--- src/rtl/pipe_ctrl_pkg.sv ---
// Shared types and constants for the pipeline stall/flush sequencer.
package pipe_ctrl_pkg;

   localparam int REG_W = 5;

   // X31 is hardwired to zero, so writes to it can never create a hazard.
   localparam logic [REG_W-1:0] ZERO_REG = 5'd31;

   typedef enum logic {
      RUN      = 1'b0,
      MUL_WAIT = 1'b1
   } ctrl_state_t;

endpackage

--- src/rtl/pipe_stall_ctrl_load_use_detect.sv ---
// Load-use hazard detector: the load in EX writes a register that the ID instruction reads.
module load_use_detect
   import pipe_ctrl_pkg::*;
(
   input  logic             ex_is_load,
   input  logic [REG_W-1:0] ex_rd,
   input  logic [REG_W-1:0] id_rs_a,
   input  logic [REG_W-1:0] id_rs_b,
   output logic             lu
);

   assign lu = ex_is_load && (ex_rd != ZERO_REG) &&
               ((ex_rd == id_rs_a) || (ex_rd == id_rs_b));

endmodule

--- src/rtl/pipe_stall_ctrl.sv ---
// Stall/flush sequencer for the 5-stage pipeline: drives the bank enables and NOP inserts.
// Priority every cycle: mem_stall > multiply > load-use > taken branch.
module pipe_stall_ctrl
   import pipe_ctrl_pkg::*;
#(
   parameter int MUL_CYCLES = 4
) (
   input  logic                          clk,
   input  logic                          reset,
   input  logic                          mem_stall,
   input  logic                          mul_start,
   input  logic                          ex_is_load,
   input  logic [REG_W-1:0]              ex_rd,
   input  logic [REG_W-1:0]              id_rs_a,
   input  logic [REG_W-1:0]              id_rs_b,
   input  logic                          br_taken,
   output logic                          en_pc,
   output logic                          en_if_id,
   output logic                          en_id_ex,
   output logic                          en_ex_mem,
   output logic                          en_mem_wb,
   output logic                          flush_if_id,
   output logic                          bubble_id_ex,
   output logic                          bubble_ex_mem,
   output logic                          busy,
   output logic                          dbgState,
   output logic [$clog2(MUL_CYCLES)-1:0] dbgCnt
);

   localparam int CNT_W = $clog2(MUL_CYCLES);
   // The mul_start cycle and the final cnt==0 cycle are both part of the occupancy.
   localparam logic [CNT_W-1:0] CNT_LOAD = CNT_W'(MUL_CYCLES - 2);
   localparam logic [CNT_W-1:0] CNT_ONE  = CNT_W'(1);

   ctrl_state_t      state, nextState;
   logic [CNT_W-1:0] cnt, cntNext;
   logic             lu;

   load_use_detect uLoadUse (
      .ex_is_load (ex_is_load),
      .ex_rd      (ex_rd),
      .id_rs_a    (id_rs_a),
      .id_rs_b    (id_rs_b),
      .lu         (lu)
   );

   always_ff @(posedge clk or negedge reset) begin
      if (!reset) begin
         state <= RUN;
         cnt   <= '0;
      end else begin
         state <= nextState;
         cnt   <= cntNext;
      end
   end

   always_comb begin
      en_pc         = 1'b1;
      en_if_id      = 1'b1;
      en_id_ex      = 1'b1;
      en_ex_mem     = 1'b1;
      en_mem_wb     = 1'b1;
      flush_if_id   = 1'b0;
      bubble_id_ex  = 1'b0;
      bubble_ex_mem = 1'b0;
      nextState     = state;
      cntNext       = cnt;

      // A frozen pipeline also freezes the sequencer, so stalled cycles never count.
      if (!reset || mem_stall) begin
         en_pc     = 1'b0;
         en_if_id  = 1'b0;
         en_id_ex  = 1'b0;
         en_ex_mem = 1'b0;
         en_mem_wb = 1'b0;
      end else begin
         case (state)
            RUN: begin
               if (mul_start) begin
                  en_pc         = 1'b0;
                  en_if_id      = 1'b0;
                  en_id_ex      = 1'b0;
                  bubble_ex_mem = 1'b1;
                  nextState     = MUL_WAIT;
                  cntNext       = CNT_LOAD;
               end else if (lu) begin
                  // The branch is not flushed here; it re-resolves once the bubble passes.
                  en_pc        = 1'b0;
                  en_if_id     = 1'b0;
                  bubble_id_ex = 1'b1;
               end else if (br_taken) begin
                  flush_if_id = 1'b1;
               end
            end
            MUL_WAIT: begin
               if (cnt != '0) begin
                  en_pc         = 1'b0;
                  en_if_id      = 1'b0;
                  en_id_ex      = 1'b0;
                  bubble_ex_mem = 1'b1;
                  cntNext       = cnt - CNT_ONE;
               end else begin
                  nextState = RUN;
               end
            end
            default: nextState = RUN;
         endcase
      end
   end

   assign busy     = reset && ((state == MUL_WAIT) || (mul_start && !mem_stall));
   assign dbgState = (state == MUL_WAIT);
   assign dbgCnt   = cnt;

endmodule
--- config.mk ---
export PLATFORM = asap7
export DESIGN_NAME = pipe_stall_ctrl
export DESIGN_NICKNAME = d
export VERILOG_FILES = /design/src/rtl/pipe_ctrl_pkg.sv /design/src/rtl/pipe_stall_ctrl_load_use_detect.sv /design/src/rtl/pipe_stall_ctrl.sv
export SDC_FILE = /design/constraint.sdc
export NUM_CORES = 1
export LEC_CHECK = 0
export BUFFER_PORTS_ARGS = -buffer_cell BUFx4_ASAP7_75t_R
export CAP_MARGIN = 25
export CORE_AREA = 1 1 5.1 5.3
export CORNER = BC
export CTS_CLUSTER_DIAMETER = 40
export DETAILED_ROUTE_END_ITERATION = 10
export DIE_AREA = 0 0 6.1 6.3
export PLACE_DENSITY_LB_ADDON = 0.15
export SLEW_MARGIN = 15
export SYNTH_ARGS = -nofsm -noshare
export SYNTH_HDL_FRONTEND = slang
export SYNTH_SLANG_ARGS = --single-unit
--- constraint.sdc ---
# times in ps, capacitances in fF
create_clock -name clk -period 160 [get_ports clk]
set_input_delay 16 -clock clk [delete_from_list [all_inputs] [get_ports clk]]
set_output_delay 16 -clock clk [all_outputs]
set_load 3 [all_outputs]
==> results of run 1 <==
[area by class of cell]
cell class	instances	area, µm²	area share, %
timing repair buffer	40	4.27	38.7
multi-input combinational	31	3.94	35.6
sequential	3	1.14	10.3
tap	30	0.875	7.92
inverter	8	0.408	3.69
clock buffer	4	0.292	2.64
tie	3	0.131	1.19
[cell usage in the layout (no fill, tap or decap), types with 3 or more instances in the layout]
cell type	instances
INVx1	4
DFFASRHQNx1	3
BUFx4f	12
BUFx6f	3
TIEHIx1	3
BUFx2	5
BUFx4	18
XNOR2x1	7
AND5x1	3
INVx2	4
BUFx3	6
XNOR2x2	3
[power groups by stage]
| stage | registers, mW | logic, mW | clock network [mW] |
|---|---|---|---|
| 3_5_place_dp | 0.0509 | 0.162 | 0 |
| 2_1_floorplan | 0.0442 | 0.0986 | 0 |
| 5_1_grt | 0.0506 | 0.201 | 0.0489 |
| 3_3_place_gp | 0.0509 | 0.162 | 0 |
| 6_report | 0.0501 | 0.194 | 0.0466 |
| 4_1_cts | 0.0496 | 0.188 | 0.0464 |
[final timing paths]
path,from,end,slack [ps],cells after the start
worst max-delay path,dbgCnt[0],en_if_id,-3,4
worst max register to register,dbgState,dbgCnt[0],20,4
worst min-delay path,reset,dbgCnt[0],2,2
max in group asynchronous,reset,dbgState,146,2
min in group clk,mul_start,dbgCnt[1],25,3
worst min register to register,dbgCnt[1],dbgCnt[0],49,2
[registers in the layout, indices dropped and copies added, names as in the netlist]
signal    count
dbgCnt        2
dbgState      1
[logic make-up (layout without fill, tap and decap cells)]
group                  after synthesis  count (layout)  synth area share (%)
AND/OR/NAND/NOR                     12              12                  20.7
XOR/XNOR                            10              10                  29.9
AO/OA/AOI/OAI                        9               9                  18.4
buffers and inverters               11              52                  10.2
flip-flops                           3               3                  19.9
other                                1               3                 0.767
[critical path, stage by stage, from the launching register on]
cell and delay (ps):
DFFASRHQNx1 45, INVx2 10, OR3x1 28, AOI221x1 19
BUFx4f 19
[per-layer routing]
metal | part of all wire (%) | GRT usage, % | wire length [µm]
M2 | 27 | 7.43 | 39
M5 | 10 | 3.81 | 15
M3 | 49 | 10.3 | 71
M7 | 0 | 0 | 0
M6 | 0 | 0 | 0
M4 | 13 | 2.64 | 19
[cell usage after synthesis]
cell type,n,area [µm²]
DFFASRHQNx1,3,1.14
XNOR2x2,3,0.481
OR4x1,1,0.102
AND4x2,1,0.117
OA211x2,1,0.117
OAI21x1,1,0.117
TIEHIx1,1,0.0437
AND5x1,3,0.350
AND3x1,1,0.0875
AO21x1,2,0.175
INVx1,7,0.306
AND2x2,1,0.0875
BUFx2,3,0.219
AOI221x1,1,0.204
NOR2x1,1,0.0875
OR3x1,2,0.175
AOI21x1,2,0.233
INVx2,1,0.0583
NAND2x1,2,0.175
OA21x2,2,0.204
XNOR2x1,7,1.22
[timing repair]
action                                 in CTS  in global routing
cloned                                      0                  0
endpoints found under the hold margin       3                  0
resized for setup                           9                 10
setup buffers                               4                  2
pin swaps                                   8                 10
hold buffers                                1                  0
setup endpoints to repair                   7                  7
[through the flow]
step	TNS [ps]	power, mW	utilization (%)	cell area, µm²
floorplan	0	0.143	-	5.79
global placement	-8.77	0.212	60.6	9.94
detailed placement	-11.7	0.213	60.6	9.94
CTS	-6.23	0.284	65.9	10.8
global route	-17.9	0.300	67.4	11.1
finish	-5.24	0.290	67.4	11.1
==> metrics.yaml, run 1 <==
worst_setup_path:
  cp-end-kind: "output port"
  required_ps: 144
  cp_max_fo: 4
  crit_path_start_kind: "register"
  path_class: "register to output port"
  crit_arrival_ps: 147
place:
  place.gp.congestion: 0.481
  place.port_buffers: 32
  dp_hpwl_um: 125
  preCtsSetupSlack_ps: -5.85
  numPlacedInstances: 109
layout:
  drive_gt1_share_pct: 62.9
  fin_nets: 111
  antenna_cells: 0
  fin_cells: 119
  fillers: 95
  syn2layout_area_growth_pct: 93.9
power:
  power.share.clock_pct: 16.1
  pwr-share-comb_pct: 66.7
  seq_power_share_pct: 17.3
  p_leak_nw: 7.24
  internal-power_mw: 0.182
  switching_power_mw: 0.108
  power_density_mw_per_mm2: 26300
  peakVddDrop_uv: 8520
  swShare_pct: 37.3
min_path:
  hp-class: "input pin to async pin"
route:
  drt_iter0_drc: 2
  drtPass1Iterations: 2
  ant_nets: 0
  vias: 572
  routed_wl_um: 146
  viasPerCell: 4.81
  drcViolationCount: 0
  wl_per_cell_um: 1.23
timing:
  period_minus_slack_ps: 163
  fmax_mhz: 6150
  finalClockSkew_ps: 0.879
  hold_slack_ps: 2.19
  final-max-slew-violation-count: 0
  setup_ws_ps: -2.64
  relSlewSlack_pct: 84.5
  finalCritPeriodShare_pct: 102
  worst_slew_pin_slew_ps: 49.6
  rsz0062_at_grt: "true"
  finalHoldViolations: 0
  setup_violations: 2
clock_tree:
  clock_sinks: 3
  root_buffer: "BUFx2"
  clkSlewWorstSetupHoldPaths_ps: 7
  cts_inserted_buffers: 3
  cts_tree: "built"
  ctsHtreeMaxLevel: 1
  clockBufferDepth: 2
  clock_latency_ps: 25
flow_run:
  drv_cap: 0
floorplan:
  ios: 33
  core-area_um2: 16.4
  rows: 15
  dieWidth_um: 6.10
  start_util_pct: 34.8
  die-area_um2: 38.4
  die-height_um: 6.30
global_routing:
  grt_pass1_wl_um: 239
  grt_use_total_pct: 4.93
  grt_overflow_total: 0
  grt_pass1_vias: 621
  grt_max_degree: 8
logic_synthesis:
  synthCells: 46
  ys_seq_area_share_pct: 19.9
  synth-seq-cells: 3
  synth_cell_type_count: 21
  syn_avg_cell_area_um2: 0.124
  synth_area_um2: 5.70
  yosys_warnings: 1
outcome:
  violations: "setup timing"
  outcome: "finished, violations left"
Note: power is estimated with default switching activity, not from simulation.
==> run 2: changes to the inputs <==
--- a/config.mk
+++ b/config.mk
@@ -9,6 +9,7 @@
 export CAP_MARGIN = 25
 export CORE_AREA = 1 1 5.1 5.3
 export CORNER = BC
+export CTS_BUF_LIST = BUFx16f_ASAP7_75t_R
 export CTS_CLUSTER_DIAMETER = 40
 export DETAILED_ROUTE_END_ITERATION = 10
 export DIE_AREA = 0 0 6.1 6.3
==> run 2 against run 1 <==
The run still ends with setup timing unresolved. Non-clock buffer count unchanged. Clock skew down 0.12 ps. Critical path depth down 1. Combinational power about the same. Clock power rose to 4.3 times the previous value. Total power up 54%. Global-route usage up 0.31 points. Routed wire length up 6.2%. First-iteration DRC count down 100%. Design area up 6.3%. Worst setup slack worse by 1.5 ps. Register-to-register slack about the same. Highest routed layer unchanged.
==> metrics.yaml, run 2 (synthesized netlist as in run 1, its figures left out) <==
outcome:
  outcome: "finished, violations left"  # unchanged
  violations: "setup timing"  # unchanged
place:
  numPlacedInstances: 109  # unchanged
  dp_hpwl_um: 125  # unchanged
  preCtsSetupSlack_ps: -5.85  # unchanged
  place.port_buffers: 32  # unchanged
  dpl_cell_area_um2: 9.94  # unchanged
  place.gp.congestion: 0.481  # unchanged
layout:
  largest_reg_flops: 2  # unchanged
  drive_gt1_share_pct: 61.8  # was 62.9%
  final_common_cell: "BUFx4"  # unchanged
  fin_nets: 111  # unchanged
  fin_util_pct: 71.6  # was 67.4%
  fin_cells: 119  # unchanged
  antenna_cells: 0  # unchanged
  mostFrequentLayoutCells: "BUFx4, BUFx4f, XNOR2x1, BUFx3, INVx1"  # was BUFx4, BUFx4f, XNOR2x1, BUFx3, BUFx2
  final_area_um2: 11.8  # was 11.1 µm²
  fillers: 87  # was 95
  syn2layout_area_growth_pct: 106  # was 93.9%
power:
  peakVddDrop_uv: 11000  # was 8520 µV
  power_density_mw_per_mm2: 38100  # was 26300 mW/mm²
  total_power_mw: 0.448  # was 0.290 mW
  p_leak_nw: 8.06  # was 7.24 nW
floorplan:
  dieWidth_um: 6.10  # unchanged
  die-height_um: 6.30  # unchanged
  die-area_um2: 38.4  # unchanged
  start_util_pct: 34.8  # unchanged
  core-area_um2: 16.4  # unchanged
  rows: 15  # unchanged
  ios: 33  # unchanged
worst_setup_path:
  crit_arrival_ps: 148  # was 147 ps
  critical-path-max-stage-delay_ps: 51  # was 45 ps
  cp-end-kind: "output port"  # unchanged
  required_ps: 144  # about the same
  slowest_stage: "DFFASRHQNx1"  # unchanged
  r2r_cells: 4  # unchanged
  path_class: "register to output port"  # unchanged
  crit_path_start_kind: "register"  # unchanged
  r2r-start: "dbgState"  # unchanged
  startpoint: "dbgState"  # was dbgCnt[0]
  cp_max_fo: 4  # unchanged
  crit_chain: "OR3x1 > AOI221x1 > BUFx4f"  # was INVx2 > OR3x1 > AOI221x1 > BUFx4f
timing:
  finalCritPeriodShare_pct: 103  # was 102%
  fmax_mhz: 6090  # was 6150 MHz
  relSlewSlack_pct: 83.9  # was 84.5%
  finalClockSkew_ps: 0.762  # was 0.879 ps
  setup_tns_ps: -9.78  # was -5.24 ps
  rsz0062_at_grt: "true"  # unchanged
  setup_ws_ps: -4.11  # was -2.64 ps
  finalHoldViolations: 0  # unchanged
  setup_violations: 4  # was 2
  worst_slew_pin_slew_ps: 51.6  # was 49.6 ps
  final-max-slew-violation-count: 0  # unchanged
  hold_slack_ps: 1.39  # was 2.19 ps
  period_minus_slack_ps: 164  # was 163 ps
clock_tree:
  clock_sinks: 3  # unchanged
  clkSlewWorstSetupHoldPaths_ps: 5  # was 7 ps
  cts_inserted_buffers: 3  # unchanged
  cts_tree: "built"  # unchanged
  clock_latency_ps: 26  # was 25 ps
  clockBufferDepth: 2  # unchanged
  ctsHtreeMaxLevel: 1  # unchanged
  root_buffer: "BUFx16f"  # was BUFx2
global_routing:
  grt_pass1_wl_um: 251  # was 239 µm
  grt_use_total_pct: 5.24  # was 4.93%
  grt_overflow_total: 0  # unchanged
  grt_pass1_vias: 614  # was 621
  grt_max_degree: 8  # unchanged
route:
  drt_iter0_drc: 0  # was 2
  drtPass1Iterations: 1  # was 2
  routed_wl_um: 155  # was 146 µm
  vias: 609  # was 572
  wl_per_cell_um: 1.30  # was 1.23 µm
  viasPerCell: 5.12  # was 4.81
  drcViolationCount: 0  # unchanged
  ant_nets: 0  # unchanged
min_path:
  hp-class: "input pin to async pin"  # unchanged
flow_run:
  drv_cap: 0  # unchanged
==> run 2: layer usage <==
metal	share of wire, %	global-route usage [%]	wire length (µm)	vias to the layer above
M3	47	10.5	73	47
M6	0	0	0	0
M1	-	-	-	225
M4	15	3.44	23	22
M7	0	0	0	-
M5	11	3.70	17	0
M2	26	8.14	41	315
==> run 2: layout make-up <==
cell class	count	area, µm²	area share, %
timing repair buffer	40	4.24	36.1
multi-input combinational	31	3.94	33.5
sequential	3	1.14	9.68
clock buffer	3	0.962	8.19
tap	30	0.875	7.44
inverter	8	0.423	3.60
tie	3	0.131	1.12
clock inverter	1	0.0437	0.372
==> run 2: path summary, 6_finish.rpt <==
kind	slack, ps	endpoint
min	1	dbgCnt[0]
min reg2reg	48	dbgCnt[0]
max	-4	en_if_id
min in group clk	24	dbgCnt[1]
max reg2reg	20	dbgCnt[0]
max in group asynchronous	147	dbgState
==> run 2: what timing repair did <==
action,in CTS,in global routing
endpoints found under the setup margin,7,7
resized for setup,11,7
pin swaps,9,9
cloned,0,0
setup buffers,4,1
hold endpoints to repair,3,0
hold buffers,1,0
==> run 2: critical path: cells and delay by family (launching register included) <==
family | cells | cell delay [ps]
flip-flops | 1 | 51
AO/OA/AOI/OAI | 1 | 19
AND/OR/NAND/NOR | 1 | 32
buffers and inverters | 1 | 19
==> run 2: power by group <==
part,internal [mW],total (mW),switching (mW)
combinational,0.111,0.196,0.0848
clock,0.171,0.202,0.0308
sequential,0.0391,0.0504,0.0113
==> run 3: changes to the inputs <==
==> constraint.sdc (replaced) <==
# times in ps, capacitances in fF
create_clock -name clk -period 155 [get_ports clk]
set_input_delay 15.5 -clock clk [delete_from_list [all_inputs] [get_ports clk]]
set_output_delay 15.5 -clock clk [all_outputs]
set_load 3 [all_outputs]
==> run 3 against run 2 <==
The flow still finishes with violations (setup timing). Via count down 4.3%. Core utilization up 1.5 points. Design area up 2.1%. Routed wire length down 9.7%. Final cell count up 1.7%. Critical path type unchanged.
==> metrics.yaml, run 3 (synthesized netlist as in run 1, its figures left out) <==
timing:
  period_minus_slack_ps: 163
  fmax_mhz: 6130
  setup_tns_ps: -29.7  # was -9.78 ps
  finalHoldViolations: 0  # unchanged
  finalClockSkew_ps: 0.602  # was 0.762 ps
  hold_slack_ps: 1.97  # was 1.39 ps
  setup_violations: 5  # was 4
  final-max-slew-violation-count: 0  # unchanged
  setup_ws_ps: -8.22  # was -4.11 ps
  relSlewSlack_pct: 83.9  # about the same
  rsz0062_at_grt: "true"  # unchanged
  finalCritPeriodShare_pct: 105
  worst_slew_pin_slew_ps: 51.4  # was 51.6 ps
clock_tree:
  root_buffer: "BUFx16f"  # unchanged
  clockBufferDepth: 2  # unchanged
  clock_sinks: 3  # unchanged
  ctsHtreeMaxLevel: 1  # unchanged
  cts_tree: "built"  # unchanged
  clock_latency_ps: 26  # about the same
  clkSlewWorstSetupHoldPaths_ps: 5  # about the same
  cts_inserted_buffers: 3  # unchanged
place:
  dpl_cell_area_um2: 9.97  # was 9.94 µm²
  numPlacedInstances: 110  # was 109
  preCtsSetupSlack_ps: -9.81  # was -5.85 ps
  place.port_buffers: 32  # unchanged
  place.gp.congestion: 0.481  # about the same
  dp_hpwl_um: 122  # was 125 µm
layout:
  fin_cells: 121  # was 119
  drive_gt1_share_pct: 61.5  # was 61.8%
  final_common_cell: "BUFx4"  # unchanged
  fin_util_pct: 73.2  # was 71.6%
  mostFrequentLayoutCells: "BUFx4, BUFx4f, BUFx3, XNOR2x1, INVx1"  # was BUFx4, BUFx4f, XNOR2x1, BUFx3, INVx1
  largest_reg_flops: 2  # unchanged
  final_area_um2: 12.0  # was 11.8 µm²
  fin_nets: 113  # was 111
  antenna_cells: 0  # unchanged
  syn2layout_area_growth_pct: 110  # was 106%
power:
  total_power_mw: 0.457  # was 0.448 mW
  swShare_pct: 27.5  # was 28.3%
  pwr-share-comb_pct: 43.4  # was 43.7%
  internal-power_mw: 0.332  # was 0.321 mW
  power.share.clock_pct: 45.3  # was 45.1%
  switching_power_mw: 0.126  # was 0.127 mW
  power_density_mw_per_mm2: 38100  # about the same
  p_leak_nw: 8.31  # was 8.06 nW
  seq_power_share_pct: 11.3  # was 11.2%
  peakVddDrop_uv: 14500  # was 11000 µV
route:
  drtPass1Iterations: 1  # unchanged
  drcViolationCount: 0  # unchanged
  m3_length_um: 62  # was 73 µm
  wl_per_cell_um: 1.16  # was 1.30 µm
  ant_nets: 0  # unchanged
  drt_iter0_drc: 0  # unchanged
  viasPerCell: 4.82  # was 5.12
  routed-wl-m4_um: 18  # was 23 µm
  routedLengthm2_um: 44  # was 41 µm
  vias: 583  # was 609
  routed_wl_um: 140  # was 155 µm
floorplan:
  ios: 33  # unchanged
  core-area_um2: 16.4  # unchanged
  die-height_um: 6.30  # unchanged
  dieWidth_um: 6.10  # unchanged
  die-area_um2: 38.4  # unchanged
  rows: 15  # unchanged
  start_util_pct: 34.8  # unchanged
global_routing:
  grt_max_degree: 8  # unchanged
  grtUsagem4_pct: 3.10  # was 3.44%
  gr-max-usage-layer: "M3"  # unchanged
  grt.m3_usage_pct: 8.71  # was 10.5%
  grt_use_total_pct: 4.64  # was 5.24%
  grt_overflow_total: 0  # unchanged
  grt_pass1_wl_um: 231  # was 251 µm
  grt_pass1_vias: 603  # was 614
  m2_usage_pct: 7.62  # was 8.14%
worst_setup_path:
  crit_path_start_kind: "register"  # unchanged
  crit_arrival_ps: 148  # about the same
  required_ps: 140  # was 144 ps
  cp_max_fo: 5  # was 4
  r2r_setup_slack_ps: 3  # was 20 ps
  path_class: "register to output port"  # unchanged
  cp-end-kind: "output port"  # unchanged
flow_run:
  drv_cap: 0  # unchanged
outcome:
  outcome: "finished, violations left"  # unchanged
  violations: "setup timing"  # unchanged
min_path:
  hp-class: "input pin to async pin"  # unchanged
==> run 3: routing by layer <==
metal	share of wire, %	vias up
M5	11	0
M6	0	0
M7	0	-
M1	-	228
M2	31	288
M4	13	22
M3	44	45
==> run 3: power by group through the flow <==
stage	clock network, mW	registers (mW)	logic (mW)
6_report	0.207	0.0518	0.198
5_1_grt	0.208	0.0523	0.206
4_1_cts	0.208	0.0516	0.195
3_5_place_dp	0	0.0516	0.169
3_3_place_gp	0	0.0513	0.168
2_1_floorplan	0	0.0456	0.102
==> run 3: worst max-delay path, stage by stage, from the launching register on <==
cell and delay [ps]:
DFFASRHQNx1 51, OR3x1 32, AOI221x1 19, BUFx4f 19
==> run 3: final cells by class <==
class / count / area, µm²
clock buffers: 3 / 0.962
clock inverters: 1 / 0.0437
fillers: 77 / 4.40
inverters: 8 / 0.394
multi-input cells: 31 / 3.94
flip-flops and latches: 3 / 1.14
well taps: 30 / 0.875
tie cells: 3 / 0.131
repair buffers: 42 / 4.52
==> run 3: what timing repair did <==
action	CTS	global route
pin swaps	13	4
endpoints found under the setup margin	6	7
gates resized for setup	17	3
hold buffers	1	0
setup buffers	6	1
hold endpoints to repair	3	0
==> run 3: final timing paths <==
path,endpoint,from,depth (start not counted)
setup / recovery,en_if_id,dbgState,3
hold / removal,dbgCnt[1],reset,2
setup reg to reg,dbgCnt[0],dbgState,5
hold reg to reg,dbgCnt[0],dbgCnt[1],2
max in group asynchronous,dbgCnt[0],reset,2
min in group clk,dbgCnt[1],mul_start,3
